File: config.mk
export PLATFORM = ihp-sg13g2
export DESIGN_NAME = dram_sipo_rx
export DESIGN_NICKNAME = d
export VERILOG_FILES = /design/src/rtl/dram_pkg.sv /design/src/rtl/dram_bit_counter.sv /design/src/rtl/dram_sipo_rx.sv
export SDC_FILE = /design/constraint.sdc
export NUM_CORES = 1
export LEC_CHECK = 0
export BUFFER_PORTS_ARGS = -buffer_cell sg13g2_buf_1
export CORE_AREA = 24 24 87 90
export CTS_BUF_LIST = sg13g2_buf_8
export CTS_CLUSTER_DIAMETER = 40
export DETAILED_ROUTE_END_ITERATION = 12
export DIE_AREA = 0 0 111 114
export PLACE_DENSITY = 0.69
export SYNTH_ARGS = -nofsm -noshare
export SYNTH_HDL_FRONTEND = slang
export SYNTH_SLANG_ARGS = --single-unit
File: constraint.sdc
create_clock -name clk -period 1.11 [get_ports clk]
set_input_delay 0.222 -clock clk [delete_from_list [all_inputs] [get_ports clk]]
set_output_delay 0.222 -clock clk [all_outputs]
set_load 0.005 [all_outputs]
File: src/rtl/dram_pkg.sv
// Shared definitions for the DRAM controller serial links: SIPO receiver state and parity helper.
// Parity support in the receiver is enabled with the DRAM_SIPO_PARITY_EN macro.
package dram_pkg;

  localparam int SIPO_MAX_WIDTH = 64;

  typedef enum logic {
    DATA   = 1'b0,
    PARITY = 1'b1
  } sipo_state_t;

  // Even parity check: 1 means the word plus its parity bit has an odd number of ones.
  function automatic logic even_parity(input logic [SIPO_MAX_WIDTH-1:0] word, input logic pbit);
    return (^word) ^ pbit;
  endfunction

endpackage

File: src/rtl/dram_bit_counter.sv
// Modulo-N counter with increment, synchronous clear and wrap strobe.
// Shared between the serial receive and transmit paths.
module dram_bit_counter
  import dram_pkg::*;
#(
  parameter int N = 8,
  localparam int CW = (N > 1) ? $clog2(N) : 1
) (
  input  logic          clk,
  input  logic          rst_b,
  input  logic          i_clear,
  input  logic          i_inc,
  output logic [CW-1:0] o_count,
  output logic          o_wrap
);

  localparam logic [CW-1:0] LAST = CW'(N - 1);

  logic [CW-1:0] r_count;
  logic          w_last;

  assign w_last  = (r_count == LAST);
  assign o_wrap  = i_inc & ~i_clear & w_last;
  assign o_count = r_count;

  always_ff @(posedge clk or negedge rst_b) begin
    if (!rst_b) begin
      r_count <= '0;
    end else if (i_clear) begin
      r_count <= '0;
    end else if (i_inc) begin
      r_count <= w_last ? '0 : r_count + CW'(1);
    end
  end

endmodule

File: src/rtl/dram_sipo_rx.sv
// Serial-to-parallel receiver: LSB-first bit capture into WIDTH-bit words with a valid/ready holding register.
// Define DRAM_SIPO_PARITY_EN to expect one even-parity bit after each word.
module dram_sipo_rx
  import dram_pkg::*;
#(
  parameter int WIDTH = 8
) (
  input  logic             clk,
  input  logic             rst_b,
  input  logic             clear,
  input  logic             shift,
  input  logic             data_in,
  output logic [WIDTH-1:0] data_out,
  output logic             data_valid,
  input  logic             data_ready,
  output logic             busy,
  output logic             overrun,
  output logic             parity_err
);

  localparam int CW = (WIDTH > 1) ? $clog2(WIDTH) : 1;

  sipo_state_t      r_state;
  sipo_state_t      w_state_next;
  logic [WIDTH-1:0] r_sreg;
  logic [WIDTH-1:0] w_sreg_shifted;
  logic [WIDTH-1:0] w_word;
  logic [WIDTH-1:0] r_data;
  logic             r_valid;
  logic             r_overrun;
  logic             w_accept;
  logic             w_data_bit;
  logic             w_wrap;
  logic             w_complete;
  logic             w_take;
  logic [CW-1:0]    w_count;

  assign w_accept       = shift & ~clear;
  assign w_data_bit     = w_accept & (r_state == DATA);
  assign w_sreg_shifted = {data_in, r_sreg[WIDTH-1:1]};
  assign w_take         = r_valid & data_ready;

  dram_bit_counter #(
    .N(WIDTH)
  ) u_bit_counter (
    .clk    (clk),
    .rst_b  (rst_b),
    .i_clear(clear),
    .i_inc  (w_data_bit),
    .o_count(w_count),
    .o_wrap (w_wrap)
  );

  always_ff @(posedge clk or negedge rst_b) begin
    if (!rst_b) begin
      r_state <= DATA;
    end else begin
      r_state <= w_state_next;
    end
  end

  always_comb begin
    w_state_next = r_state;
    w_complete   = 1'b0;
    w_word       = w_sreg_shifted;
    if (clear) begin
      w_state_next = DATA;
    end else if (w_accept) begin
      case (r_state)
        DATA: begin
          if (w_wrap) begin
`ifdef DRAM_SIPO_PARITY_EN
            w_state_next = PARITY;
`else
            w_complete   = 1'b1;
`endif
          end
        end
        PARITY: begin
          // The parity bit is not shifted in; the assembled word is already in the shift register.
`ifdef DRAM_SIPO_PARITY_EN
          w_complete   = 1'b1;
          w_word       = r_sreg;
`endif
          w_state_next = DATA;
        end
        default: w_state_next = DATA;
      endcase
    end
  end

  always_ff @(posedge clk or negedge rst_b) begin
    if (!rst_b) begin
      r_sreg <= '0;
    end else if (clear) begin
      r_sreg <= '0;
    end else if (w_data_bit) begin
      r_sreg <= w_sreg_shifted;
    end
  end

  // A completed word may replace the held word only if the consumer takes it in the same cycle.
  always_ff @(posedge clk or negedge rst_b) begin
    if (!rst_b) begin
      r_data    <= '0;
      r_valid   <= 1'b0;
      r_overrun <= 1'b0;
    end else if (clear) begin
      r_valid   <= 1'b0;
      r_overrun <= 1'b0;
    end else if (w_complete) begin
      if (!r_valid || data_ready) begin
        r_data  <= w_word;
        r_valid <= 1'b1;
      end else begin
        r_overrun <= 1'b1;
      end
    end else if (w_take) begin
      r_valid <= 1'b0;
    end
  end

`ifdef DRAM_SIPO_PARITY_EN
  logic                      r_perr;
  logic                      w_perr;
  logic [SIPO_MAX_WIDTH-1:0] w_word_ext;

  always_comb begin
    w_word_ext             = '0;
    w_word_ext[WIDTH-1:0]  = w_word;
    w_perr                 = even_parity(w_word_ext, data_in);
  end

  always_ff @(posedge clk or negedge rst_b) begin
    if (!rst_b) begin
      r_perr <= 1'b0;
    end else if (clear) begin
      r_perr <= 1'b0;
    end else if (w_complete && (!r_valid || data_ready)) begin
      r_perr <= w_perr;
    end
  end

  assign parity_err = r_perr;
`else
  assign parity_err = 1'b0;
`endif

  assign data_out   = r_data;
  assign data_valid = r_valid;
  assign overrun    = r_overrun;
  assign busy       = (w_count != '0) | (r_state == PARITY);

endmodule

* Yosys cells after proc, flatten, opt, wreduce, memory -nomap -nowiden
Index checks and enable logic that the tools add are counted.
** Storage, ports and cells
- Flip-flop bits (word level) :: 22
- Input port bits :: 6
- Output and inout port bits :: 12
- Logic and storage cells :: 46
** Operators by class
- Add/subtract/negate cells :: 1
- Equality and inequality tests :: 3
- Multiplexer cells :: 18
- Bitwise logic cells :: 8
- Reductions and logical operators :: 10
** Operators by type and width (count)
- 8-bit two-way mux :: 2
- 1-bit two-way mux :: 13
- 3-bit two-way mux :: 3
- 2-bit nonzero test :: 3
- 3-bit nonzero test :: 2
- 1-bit bitwise AND :: 5
- 2-bit AND reduction :: 2
- 3-bit by 1-bit adder with 3-bit output (second input constant) :: 1
- 3-bit == test (second input constant) :: 1
- 3-bit by 2-bit != test with 1-bit output (second input constant) :: 1
- 3-bit AND reduction :: 1
- 2-bit != test (second input constant) :: 1
- 1-bit NOT :: 2
- 1-bit zero test :: 1
- 1-bit logical OR :: 1
- 1-bit bitwise OR :: 1

* Longest topological paths before layout
Gate-level depths: netlist (run 1).
- Depth after elaboration :: 11
- Gate-level depth with buffers :: 3
- Mapped depth without buffers :: 3

* Hierarchy
Synthesis (run 1) repeated with hierarchy kept, for this count alone.
** Second synthesis, totals
- Cells, all modules :: 73
- Area total of the unflattened synthesis :: 1529.5 um2
** By module, submodules not included
- dram_sipo_rx :: times used 1, cells each 60, area each 1286.4 um2, seq. area each 832.8 um2
- dram_bit_counter :: times used 1, cells each 13, area each 243.1 um2, seq. area each 147.0 um2

* Least setup slack after synthesis (run 1)
Ideal clock, no wire load.
- Path kind :: input-to-reg
- Start :: in shift
- End :: reg r_data[0] (netlist: data_out[0])
- Library setup time :: 122 ps
- Data arrival time :: 947 ps
- Required time :: 988 ps
- Path slack :: 41 ps
- Cell stages on the path :: 3
- Buffers on the path :: 0
- Cell sequence :: nand3_1 -> nor4_2 -> mux2_1
** Between the ends
- Cells in the longest elaborated chain, start to end :: 9
** RTL lines
- from (decl) :: line dram_sipo_rx.sv:11 : input logic shift,
- 1-bit bitwise AND (*) :: line dram_sipo_rx.sv:38 : assign w_accept = shift & ~clear;
- 1-bit bitwise AND :: line dram_sipo_rx.sv:39 : assign w_data_bit = w_accept & (r_state == DATA);
- 1-bit bitwise AND (2 in a row) :: line dram_bit_counter.sv:23 : assign o_wrap = i_inc & ~i_clear & w_last;
- 1-bit two-way mux :: line dram_sipo_rx.sv:71 : if (w_wrap) begin
- 1-bit two-way mux :: line dram_sipo_rx.sv:69 : case (r_state)
- 1-bit two-way mux (*) :: line dram_sipo_rx.sv:68 : end else if (w_accept) begin
- 1-bit two-way mux (*) :: line dram_sipo_rx.sv:66 : if (clear) begin
- 3-bit AND reduction (no line) (*)
- to (signal assigned) :: line dram_sipo_rx.sv:113 : r_data <= w_word;
- to (decl) :: line dram_sipo_rx.sv:28 : logic [WIDTH-1:0] r_data;
Mark *: on every way between the ends. The rest lies on a longest branch, timed or not.
A chain may end at the register's enable or synchronous reset.

* Worst setup path in the final report (run 1)
- Start :: reg u_bit_counter.r_count[0] (netlist: u_bit_counter.o_count[0])
- End :: reg r_data[3] (netlist: data_out[3])
** Between the ends
- Cells in the longest elaborated chain, start to end :: 7
** RTL lines
- from (decl) :: line dram_bit_counter.sv:19 : logic [CW-1:0] r_count;
- from (signal assigned) :: line dram_bit_counter.sv:32 : r_count <= w_last ? '0 : r_count + CW'(1);
- 3-bit == test :: line dram_bit_counter.sv:22 : assign w_last = (r_count == LAST);
- 1-bit bitwise AND :: line dram_bit_counter.sv:23
- 1-bit two-way mux :: line dram_sipo_rx.sv:71
- 1-bit two-way mux :: line dram_sipo_rx.sv:69
- 1-bit two-way mux :: line dram_sipo_rx.sv:68
- 1-bit two-way mux :: line dram_sipo_rx.sv:66
- 3-bit AND reduction (no line)
No other way between the ends.

==> summary.md, run 1 <==
| Metric | Value |
|---|---|
| RSZ-0062 raised after global routing | no |
| Vias per inst | 5.56 |
| Routed Antenna Nets | 0 |
| Gpl congestion | 0.487 |
| H-tree depth | 2 |
| Largest net degree at the start of global routing | 9 |
| Tot GR Track Use | 2.82% |
| Max Buffers Root-to-Sink | 2 |
| Synth area leaders | dfrbpq_1 65%, mux2_1 9.6%, nand2b_1 5.4%, a21oi_1 4.2%, nand2_1 3.8% |
| TAP cells | 0 |
| WP buf/inv | 1 |
| Final min period | 0.895 ns |
| # DRC | 0 |
| Mapped Nets | 76 |
| TritonCTS buffer count | 5 |
| Number of setup violations in the final report | 0 |
| Min Hold Slack | 0.275 ns |
| Worst slew pin tran | 0.223 ns |
| Max VDD drop | 2.85 mV |
| Starting Density | 39.7% |
| CP max FO | 8 |
| Full die area | 12700 um^2 |
| Critical Path Slowest Stage Cell | dfrbpq_1 |
| Root buf cell | buf_8 |
| Clock skew | 0.000811 ns |
| Chip height | 114 um |
| Vias in the first global route | 540 |
| Max-fanout violation count | 0 |
| Most frequent cells in the layout | 21 x buf_1, 20 x dfrbpq_1, 9 x nand2b_1, 8 x mux2_1, 8 x nand2_1 |
| Sequential share of the synthesized area | 64.8% |
| Post-DP HPWL | 1830 um |
| Resize count post-CTS | 0 |
| Initial antenna violation count | 0 |
| Pwr dens | 862 nW/um^2 |
| WL final | 2300 um |
| Die Span X | 111 um |
| #FFs+latches synth | 20 |
| Critical path class | flip-flop to flip-flop |
| Post CTS Setup Buffer Count | 0 |
| Reg clk slew, reported paths | 0.02 ns |
| Layout area overhead | 18.6% |
| Detailed router's first-iteration violation count | 20 |
| Placed cells | 90 |
| Sink Count | 20 |
| # IOs | 18 |
| Synth unique cells | 16 |
| Ys Warns | 1 |
| Max-slew violations | 0 |
| Row count | 16 |
| Synth Cell Area | 1510 um^2 |
| Critical path required time | 1.13 ns |
| Worst slew margin | 91.1% |
| Vias | 528 |
| Post-Synthesis Cells | 70 |
| Final nets | 103 |
| PortBufs | 16 |
| # diodes | 0 |
| Crit share post-route | 80.7% |
| Setup TNS | 0 ns |
| Post-synth top area share | 64.8% |
| Final Instance Count excl. Fillers | 95 |
| Core box area | 3800 um^2 |
| Leakage | 135 nW |
| Synthesized area per cell | 21.6 um^2 |
| CTS tree | done |
| CP cell instances | nand3_1 -> nor4_2 -> buf_8 -> mux2_1 |
| Crit path capture type | flip-flop |
| CTS Hold Bufs | 0 |
| First-pass GRT wire length | 3690 um |
| Worst path top cell family by delay | simple AND/OR/NAND/NOR gates |
| Skew-Pair Late Insertion Delay | 0.14 ns |
| Worst Path Arrival | 0.91 ns |
| GRT overflow | 0 |
| Post-synth top area cell | dfrbpq_1 |
| Commonest non-fill, non-tap cell in the layout | buf_1 |
| Routed len/inst | 24.2 um |
| # Max-Cap Violations | 0 |
| Fmax | 1.12 GHz |
| Worst Hold Class | input pin to flip-flop |
| Status | completed |
| Hold Fails Final Rpt | 0 |
| Startpoint Class | flip-flop |
| TritonRoute pass-1 iters | 2 |
| Share of cells above drive strength 1 | 8.42% |
| Largest stage delay on the critical path | 0.21 ns |
[synth_stat cells]
library cell  instances
xnor2_1               2
a21oi_1               7
tielo                 1
nand3_1               1
or3_1                 2
nand2_1               8
buf_1                 3
xor2_1                1
nand2b_1              9
dfrbpq_1             20
o21ai_1               2
mux2_1                8
inv_1                 1
nor2b_1               1
nor2_1                3
nor4_2                1
[metal layers]
layer | wire, um | up-vias | track usage (%)
Metal1 | - | 299 | -
Metal2 | 1380 | 227 | 7.60
Metal4 | 4 | 0 | 0
Metal3 | 921 | 2 | 4.15
Metal5 | 0 | - | 0
[worst min-delay path: cells and delay by family]
kind,cells,cell delay (ns)
buffers and inverters,1,0.06
AO/OA/AOI/OAI,1,0.05
AND/OR/NAND/NOR,1,0.04
[flip-flops by register name, summed over array words and instances (netlist names)]
signal	cells
r_sreg	7
data_valid	1
u_bit_counter.o_count	3
data_out	8
overrun	1
[final timing paths]
kind / from / to / slack (ns) / depth (start not counted)
max: u_bit_counter.o_count[0] / data_out[3] / 0.21 / 4
min: data_in / r_sreg[7] / 0.27 / 3
max reg2reg: u_bit_counter.o_count[0] / data_out[3] / 0.21 / 4
min reg2reg: overrun / overrun / 0.28 / 2
max in group asynchronous: rst_b / r_sreg[3] / 0.46 / 2
min in group asynchronous: rst_b / r_sreg[6] / 0.36 / 1
[kinds of logic (layout without fill, tap and decap cells)]
family,count (synthesis),in the layout,synth area share (%)
DFF,20,20,64.8
other,1,1,0.480
buffers and inverters,4,29,1.80
AOI/OAI and AO/OA,9,9,5.40
xor gates and xnor gates,3,3,2.88
muxes,8,8,9.60
and+or+nand+nor,25,25,15.0
[layout make-up]
| type | count | area, um^2 |
|---|---|---|
| Fill cell | 222 | 2010 |
| Sequential cell | 20 | 980 |
| Multi-Input combinational cell | 45 | 497 |
| Timing Repair Buffer | 23 | 185 |
| Clock buffer | 5 | 118 |
| Tie cell | 1 | 7.26 |
| Inverter | 1 | 5.44 |
[per-stage QoR]
stage	total power, mW	worst slack [ns]	utilization (%)	cell area, um^2
3_3_place_gp	1.05	0.116	44.0	1670
3_5_place_dp	1.05	0.0974	44.0	1670
4_1_cts	1.55	0.202	47.1	1790
6_report	1.55	0.215	47.1	1790
5_1_grt	1.59	0.151	47.1	1790
2_1_floorplan	1.03	0.0409	-	1510
[power by group]
part | internal [mW] | switching (mW)
sequential | 0.990 | 0.00592
clock | 0.331 | 0.169
combinational | 0.0215 | 0.0278
total | 1.34 | 0.203
(Power assumes the default switching activity.)
==> run 2, diff against run 1 <==
--- a/config.mk
+++ b/config.mk
@@ -5,13 +5,14 @@
 export SDC_FILE = /design/constraint.sdc
 export NUM_CORES = 1
 export LEC_CHECK = 0
+export ABC_AREA = 1
 export BUFFER_PORTS_ARGS = -buffer_cell sg13g2_buf_1
 export CORE_AREA = 24 24 87 90
 export CTS_BUF_LIST = sg13g2_buf_8
 export CTS_CLUSTER_DIAMETER = 40
 export DETAILED_ROUTE_END_ITERATION = 12
 export DIE_AREA = 0 0 111 114
-export PLACE_DENSITY = 0.69
+export PLACE_DENSITY = 0.72
 export SYNTH_ARGS = -nofsm -noshare
 export SYNTH_HDL_FRONTEND = slang
 export SYNTH_SLANG_ARGS = --single-unit
==> constraint.sdc (replaced) <==
create_clock -name clk -period 0.8 [get_ports clk]
set_input_delay 0.16 -clock clk [delete_from_list [all_inputs] [get_ports clk]]
set_output_delay 0.16 -clock clk [all_outputs]
set_load 0.005 [all_outputs]
==> summary.md, run 2 <==
| Metric | Value |
|---|---|
| Final Instance Count excl. Fillers | 129 (+36%) |
| Worst Path Arrival | 0.77 ns (-0.14 ns) |
| Net Sw Frac | 13.8% (+0.69 points) |
| Ys Warns | 1 (unchanged) |
| Pint | 1.85 mW (+38%) |
| Worst slew margin | 91.2% (+0.11 points) |
| WL final | 2690 um (+17%) |
| Die Span X | 111 um (unchanged) |
| Clock power frac | 32.8% (+0.5 points) |
| Top cells by count, synth | 27 x nand2_1, 20 x dfrbpq_1, 13 x inv_1 |
| Max-fanout violation count | 0 (unchanged) |
| Sequential fraction of design power | 64.1% (-0.4 points) |
| CTS tree | done |
| # Max-Cap Violations | 0 (unchanged) |
| Commonest non-fill, non-tap cell in the layout | nand2_1 |
| Max FFs per register | 8 (unchanged) |
| Mapped Nets | 102 (+34%) |
| Multi-input gate area | 490 um^2 (-1.5%) |
| Sink Count | 20 (unchanged) |
| Place WS | -0.0266 ns (-0.124 ns) |
| Vias | 715 (+35%) |
| # diodes | 0 (unchanged) |
| Core box area | 3800 um^2 (unchanged) |
| Post-DP HPWL | 2060 um (+12%) |
| Fmax | 1.34 GHz (+20%) |
| Total power | 2.15 mW (+39%) |
| Max VDD drop | 6.65 mV (+130%) |
| Hold Fails Final Rpt | 0 (unchanged) |
| Sequential Area | 985 um^2 (+0.56%) |
| Routed Antenna Nets | 0 (unchanged) |
| Crit path capture type | flip-flop |
| First-pass GRT wire length | 4430 um (+20%) |
| Post-Synthesis Cells | 96 (+37%) |
| Status | completed |
| Combinational share of power | 3.1% (about the same) |
| Vias in the first global route | 741 (+37%) |
| Post-synth top area cell | dfrbpq_1 |
| Gpl congestion | 0.490 (+0.66%) |
| Predominant post-synthesis flop cell | dfrbpq_1 |
| Full die area | 12700 um^2 (unchanged) |
| Startpoint Class | flip-flop |
| Chip height | 114 um (unchanged) |
| Max-slew violations | 0 (unchanged) |
| Reg clk slew, reported paths | 0.03 ns (about the same) |
| #FFs+latches synth | 20 (unchanged) |
| Number of setup violations in the final report | 0 (unchanged) |
| Post-synth top area share | 60.9% (-3.9 points) |
| Sequential share of the synthesized area | 60.9% (-3.9 points) |
| CP max FO | 8 (unchanged) |
| Root buf cell | buf_8 |
| Worst slew pin tran | 0.221 ns (-0.00265 ns) |
| Slack of the critical path | 0.0539 ns (-0.161 ns) |
| Worst Hold Class | input pin to flip-flop |
| Final min period | 0.746 ns (-0.149 ns) |
| Crit share post-route | 93.3% (+13 points) |
| # IOs | 18 (unchanged) |
| PortBufs | 16 (unchanged) |
| Layout area overhead | 21.7% |
| Share of cells above drive strength 1 | 14.7% (+6.3 points) |
| # DRC | 0 (unchanged) |
| Max Buffers Root-to-Sink | 2 (unchanged) |
| Most frequent cells in the layout | 27 x nand2_1, 26 x buf_1, 17 x dfrbpq_1, 13 x inv_1, 10 x o21ai_1 |
| Routed len/inst | 20.8 um (-14%) |
| Clock skew | 0.00168 ns (+0.000866 ns) |
| Most frequent cell after synthesis | nand2_1 |
| Placed cells | 122 (+36%) |
| Filler cells | 224 (+0.90%) |
| GRT overflow | 0 (unchanged) |
| Critical path class | flip-flop to flip-flop |
| Tot GR Track Use | 3.33% (+0.51 points) |
| TritonRoute pass-1 iters | 4 (+2) |
| Row count | 16 (unchanged) |
| Starting Density | 42.3% (+2.5 points) |
| Synth unique cells | 17 (+1) |
| Net switching power figure | 297 uW (+46%) |
| TAP cells | 0 (unchanged) |
| Synth Cell Area | 1610 um^2 (+6.4%) |
| Critical path required time | 0.82 ns (-0.31 ns) |
| TritonCTS buffer count | 5 (unchanged) |
| Synth area leaders | dfrbpq_1 61%, nand2_1 12%, o21ai_1 5.6%, nand4_1 5.4%, inv_1 4.4% |
| Initial antenna violation count | 0 (unchanged) |
| H-tree depth | 2 (unchanged) |
| Final nets | 137 (+33%) |
| Pwr dens | 1100 nW/um^2 (+28%) |
| Detailed router's first-iteration violation count | 86 (+330%) |
| Largest net degree at the start of global routing | 9 (unchanged) |
| Synthesized area per cell | 16.7 um^2 (-22%) |
| Skew-Pair Late Insertion Delay | 0.14 ns (about the same) |
| Vias per inst | 5.54 (-0.27%) |
| Leakage | 124 nW (-8.3%) |
[run 2: cell types whose count changed after synthesis, moves of 4 or more]
cell / before / now
mux2_1: 8 / 0
nand2b_1: 9 / 0
a21oi_1: 7 / 3
nand2_1: 8 / 27
inv_1: 1 / 13
nand4_1: 0 / 8
o21ai_1: 2 / 10
[run 2: area by class of cell]
cell class,instances,area share (%)
clock buffer,5,6.03
inverter,14,3.99
tie,1,0.371
timing repair buffer,32,14.2
multi-input combinational,57,25.0
sequential,20,50.4
[run 2: path summary, 6_finish.rpt]
| path | from | to | slack (ns) | cells past startpoint |
|---|---|---|---|---|
| setup / recovery | u_bit_counter.o_count[1] | data_out[2] | 0.05 | 6 |
| min in group asynchronous | rst_b | u_bit_counter.o_count[1] | 0.37 | 2 |
| setup reg to reg | u_bit_counter.o_count[1] | data_out[2] | 0.05 | 6 |
| max in group asynchronous | rst_b | data_out[6] | 0.31 | 2 |
| hold reg to reg | data_out[6] | data_out[6] | 0.28 | 2 |
| hold / removal | data_in | data_out[7] | 0.21 | 3 |
[run 2: through the flow]
stage          cell area [um^2]  hold slack [ns]  TNS [ns]  util (%)
3_3_place_gp               1800            0.273         0      47.3
6_report                   1960            0.210         0      51.4
2_1_floorplan              1610            0.219         0         -
5_1_grt                    1960            0.225   -0.0288      51.4
3_5_place_dp               1800            0.278   -0.0867      47.3
4_1_cts                    1920            0.212         0      50.4
[run 2: kinds of logic (layout without fill, tap and decap cells)]
family          count (synthesis)  after routing  synth area share, %
simple gates                   44             44                 23.1
flops                          20             20                 60.9
buf+inv                        18             51                 8.13
compound gates                 13             13                 7.34
other cells                     1              1                0.451
[run 2: timing repair]
action | in CTS | in global routing
hold buffers | 0 | 0
gates resized for setup | 0 | 5
setup endpoints to repair | 0 | 8
setup buffers | 0 | 2
[run 2: power by group through the flow]
stage	combinational, mW	sequential [mW]	clock, mW
6_report	0.0664	1.38	0.706
5_1_grt	0.0757	1.38	0.771
4_1_cts	0.0670	1.38	0.721
3_5_place_dp	0.0656	1.39	0
3_3_place_gp	0.0643	1.39	0
2_1_floorplan	0.0314	1.39	0
[run 2: per-layer routing]
metal	wire, um	global-route usage [%]	up-vias
Metal1	-	-	392
Metal2	1420	8.72	305
Metal3	1150	5.09	18
Metal4	111	0	0
Metal5	0	0	-
[run 2: worst max-delay path: stages, from the launching register on]
cell      delay, ns
dfrbpq_2       0.19
nand2_2        0.06
nor2b_2        0.10
nand3_1        0.09
buf_4          0.11
nand2_1        0.04
nand2_1        0.04
==> run 3, diff against run 2 <==
--- a/config.mk
+++ b/config.mk
@@ -13,6 +13,7 @@
 export DETAILED_ROUTE_END_ITERATION = 12
 export DIE_AREA = 0 0 111 114
 export PLACE_DENSITY = 0.72
+export RECOVER_POWER = 50
 export SYNTH_ARGS = -nofsm -noshare
 export SYNTH_HDL_FRONTEND = slang
 export SYNTH_SLANG_ARGS = --single-unit
==> summary.md, run 3 (same netlist as run 2, synthesis figures left out) <==
| Metric | Value |
|---|---|
| Status | completed |
| H-tree depth | 2 (unchanged) |
| # diodes | 0 (unchanged) |
| Chip height | 114 um (unchanged) |
| TAP cells | 0 (unchanged) |
| Row count | 16 (unchanged) |
| Worst Hold Class | input pin to flip-flop |
| Starting Density | 42.3% (unchanged) |
| Final nets | 137 (unchanged) |
| Core box area | 3800 um^2 (unchanged) |
| Worst slew margin | 90.9% (-0.29 points) |
| Pwr dens | 1100 nW/um^2 (about the same) |
| Hold Fails Final Rpt | 0 (unchanged) |
| Sink Count | 20 (unchanged) |
| Max VDD drop | 6.66 mV (+0.12%) |
| Hold path startpoint | data_in |
| Skew-Pair Late Insertion Delay | 0.14 ns (about the same) |
| GRT overflow | 0 (unchanged) |
| Max FFs per register | 8 (unchanged) |
| Metal3 Usage GRT | 5.09% (unchanged) |
| Largest net degree at the start of global routing | 9 (unchanged) |
| Multi-input gate area | 490 um^2 (unchanged) |
| CP max FO | 8 (unchanged) |
| WP buf/inv | 1 (unchanged) |
| # DRC | 0 (unchanged) |
| Most frequent cells in the layout | 27 x nand2_1, 27 x buf_1, 17 x dfrbpq_1, 13 x inv_1, 10 x o21ai_1 |
| First-pass GRT wire length | 4430 um (unchanged) |
| TritonCTS buffer count | 5 (unchanged) |
| Routing usage on Metal2 | 8.72% (unchanged) |
| Share of cells above drive strength 1 | 14.0% (-0.78 points) |
| Crit share post-route | 93.4% (+0.094 points) |
| Layer with the highest usage | Metal2 |
| PortBufs | 16 (unchanged) |
| Crit path capture type | flip-flop |
| Vias per inst | 5.53 (-0.14%) |
| Detailed router's first-iteration violation count | 86 (unchanged) |
| RR Startpoint | u_bit_counter.o_count[1] |
| Critical Path Slowest Stage Cell | dfrbpq_2 |
| # IOs | 18 (unchanged) |
| Min Hold Slack | 0.210 ns (+0.00000900 ns) |
| Layout area overhead | 21.6% (about the same) |
| Number of setup violations in the final report | 0 (unchanged) |
| Clock skew | 0.00168 ns (+0.00000217 ns) |
| Max Buffers Root-to-Sink | 2 (unchanged) |
| GR Metal4 Demand/Resource | 0% (unchanged) |
| Worst Path Arrival | 0.77 ns (about the same) |
| Startpoint Class | flip-flop |
| Routed len/inst | 20.8 um (about the same) |
| Critical path class | flip-flop to flip-flop |
| Max-fanout violation count | 0 (unchanged) |
| Hold Crit Depth | 3 (unchanged) |
| Reg2Reg Depth | 6 (unchanged) |
| Post-DP HPWL | 2060 um (unchanged) |
| Critical path required time | 0.82 ns (about the same) |
| Initial antenna violation count | 0 (unchanged) |
| Hold endpoint | data_out[7] |
| Root buf cell | buf_8 |
| CTS tree | done |
| R2R setup slack | 0.05 ns (about the same) |
| Reg clk slew, reported paths | 0.03 ns (about the same) |
| Leakage | 124 nW (about the same) |
| Worst path top cell family by delay | simple AND/OR/NAND/NOR gates |
| TritonRoute pass-1 iters | 4 (unchanged) |
| Max-slew violations | 0 (unchanged) |
| WL final | 2690 um (about the same) |
| Setup TNS | 0 ns (unchanged) |
| Most used cell, CP | nand2_1 |
| Die Span X | 111 um (unchanged) |
| Fmax | 1.34 GHz (-0.10%) |
| Reg-to-Reg End | data_out[2] |
| Filler cells | 225 (+0.45%) |
| Final min period | 0.747 ns (+0.000752 ns) |
| CP cell instances | nand2_2 -> nor2b_2 -> nand3_1 -> buf_4 -> nand2_1 -> nand2_1 |
| # Max-Cap Violations | 0 (unchanged) |
| Sequential Area | 985 um^2 (unchanged) |
| Vias in the first global route | 741 (unchanged) |
| Gpl congestion | 0.490 (unchanged) |
| Tot GR Track Use | 3.33% (unchanged) |
| Largest stage delay on the critical path | 0.19 ns (about the same) |
| Routed Antenna Nets | 0 (unchanged) |
| Full die area | 12700 um^2 (unchanged) |
| Vias | 714 (-0.14%) |
| Worst slew pin tran | 0.228 ns (+0.00732 ns) |
## run 3: cell types whose count changed in the layout (fill, tap and decap cells not counted)
cell   previous run  this run
buf_2             3         2
buf_1            26        27
## run 3: worst reg2reg max path: cells and delay by family (launching register included)
family | cells | stage delay (ns)
buf+inv | 1 | 0.11
flops | 1 | 0.19
simple gates | 5 | 0.33
## run 3: how the worst max path moves through the flow
stage / from / to / slack [ns] / cells past startpoint
floorplan: u_bit_counter.o_count[1] / data_out[0] / 0.04 / 6
global placement: clear / data_out[2] / 0.0002 / 5
detailed placement: clear / data_out[2] / -0.03 / 5
CTS: u_bit_counter.o_count[2] / data_out[2] / 0.009 / 5
global route: u_bit_counter.o_count[1] / data_out[2] / -0.01 / 6
finish: u_bit_counter.o_count[1] / data_out[2] / 0.05 / 6
## run 3: metal layers
layer	wire (um)	vias up
Metal5	0	-
Metal4	101	0
Metal3	1150	17
Metal2	1440	305
Metal1	-	392
## run 3: cell type report
type                       instances  area share (%)
clock buffer                       5            6.04
inverter                          14            3.99
multi-input combinational         57            25.1
sequential                        20            50.4
tie                                1           0.371
timing repair buffer              32            14.1
## run 3: repair_timing
item                                    in CTS  in global routing
hold buffers                                 0                  0
setup buffers                                0                  2
gates resized for setup                      0                  5
endpoints found under the setup margin       0                  8
## run 3: where the power goes
group / internal (mW) / total, mW / switching (mW)
registers: 1.37 / 1.38 / 0.00577
clock network: 0.459 / 0.706 / 0.246
logic: 0.0210 / 0.0658 / 0.0448
total: 1.85 / 2.15 / 0.297
## run 3: per-stage QoR
| stage | utilization, % | instances | setup slack [ns] | area (um^2) | total power, mW |
|---|---|---|---|---|---|
| finish | 51.4 | 129 | 0.0531 | 1950 | 2.15 |
| global route | 51.4 | 129 | -0.0105 | 1950 | 2.22 |
| CTS | 50.4 | 127 | 0.00857 | 1920 | 2.16 |
| detailed placement | 47.3 | 122 | -0.0266 | 1800 | 1.45 |
| global placement | 47.3 | 122 | 0.000230 | 1800 | 1.45 |
| floorplan | - | 96 | 0.0382 | 1610 | 1.42 |
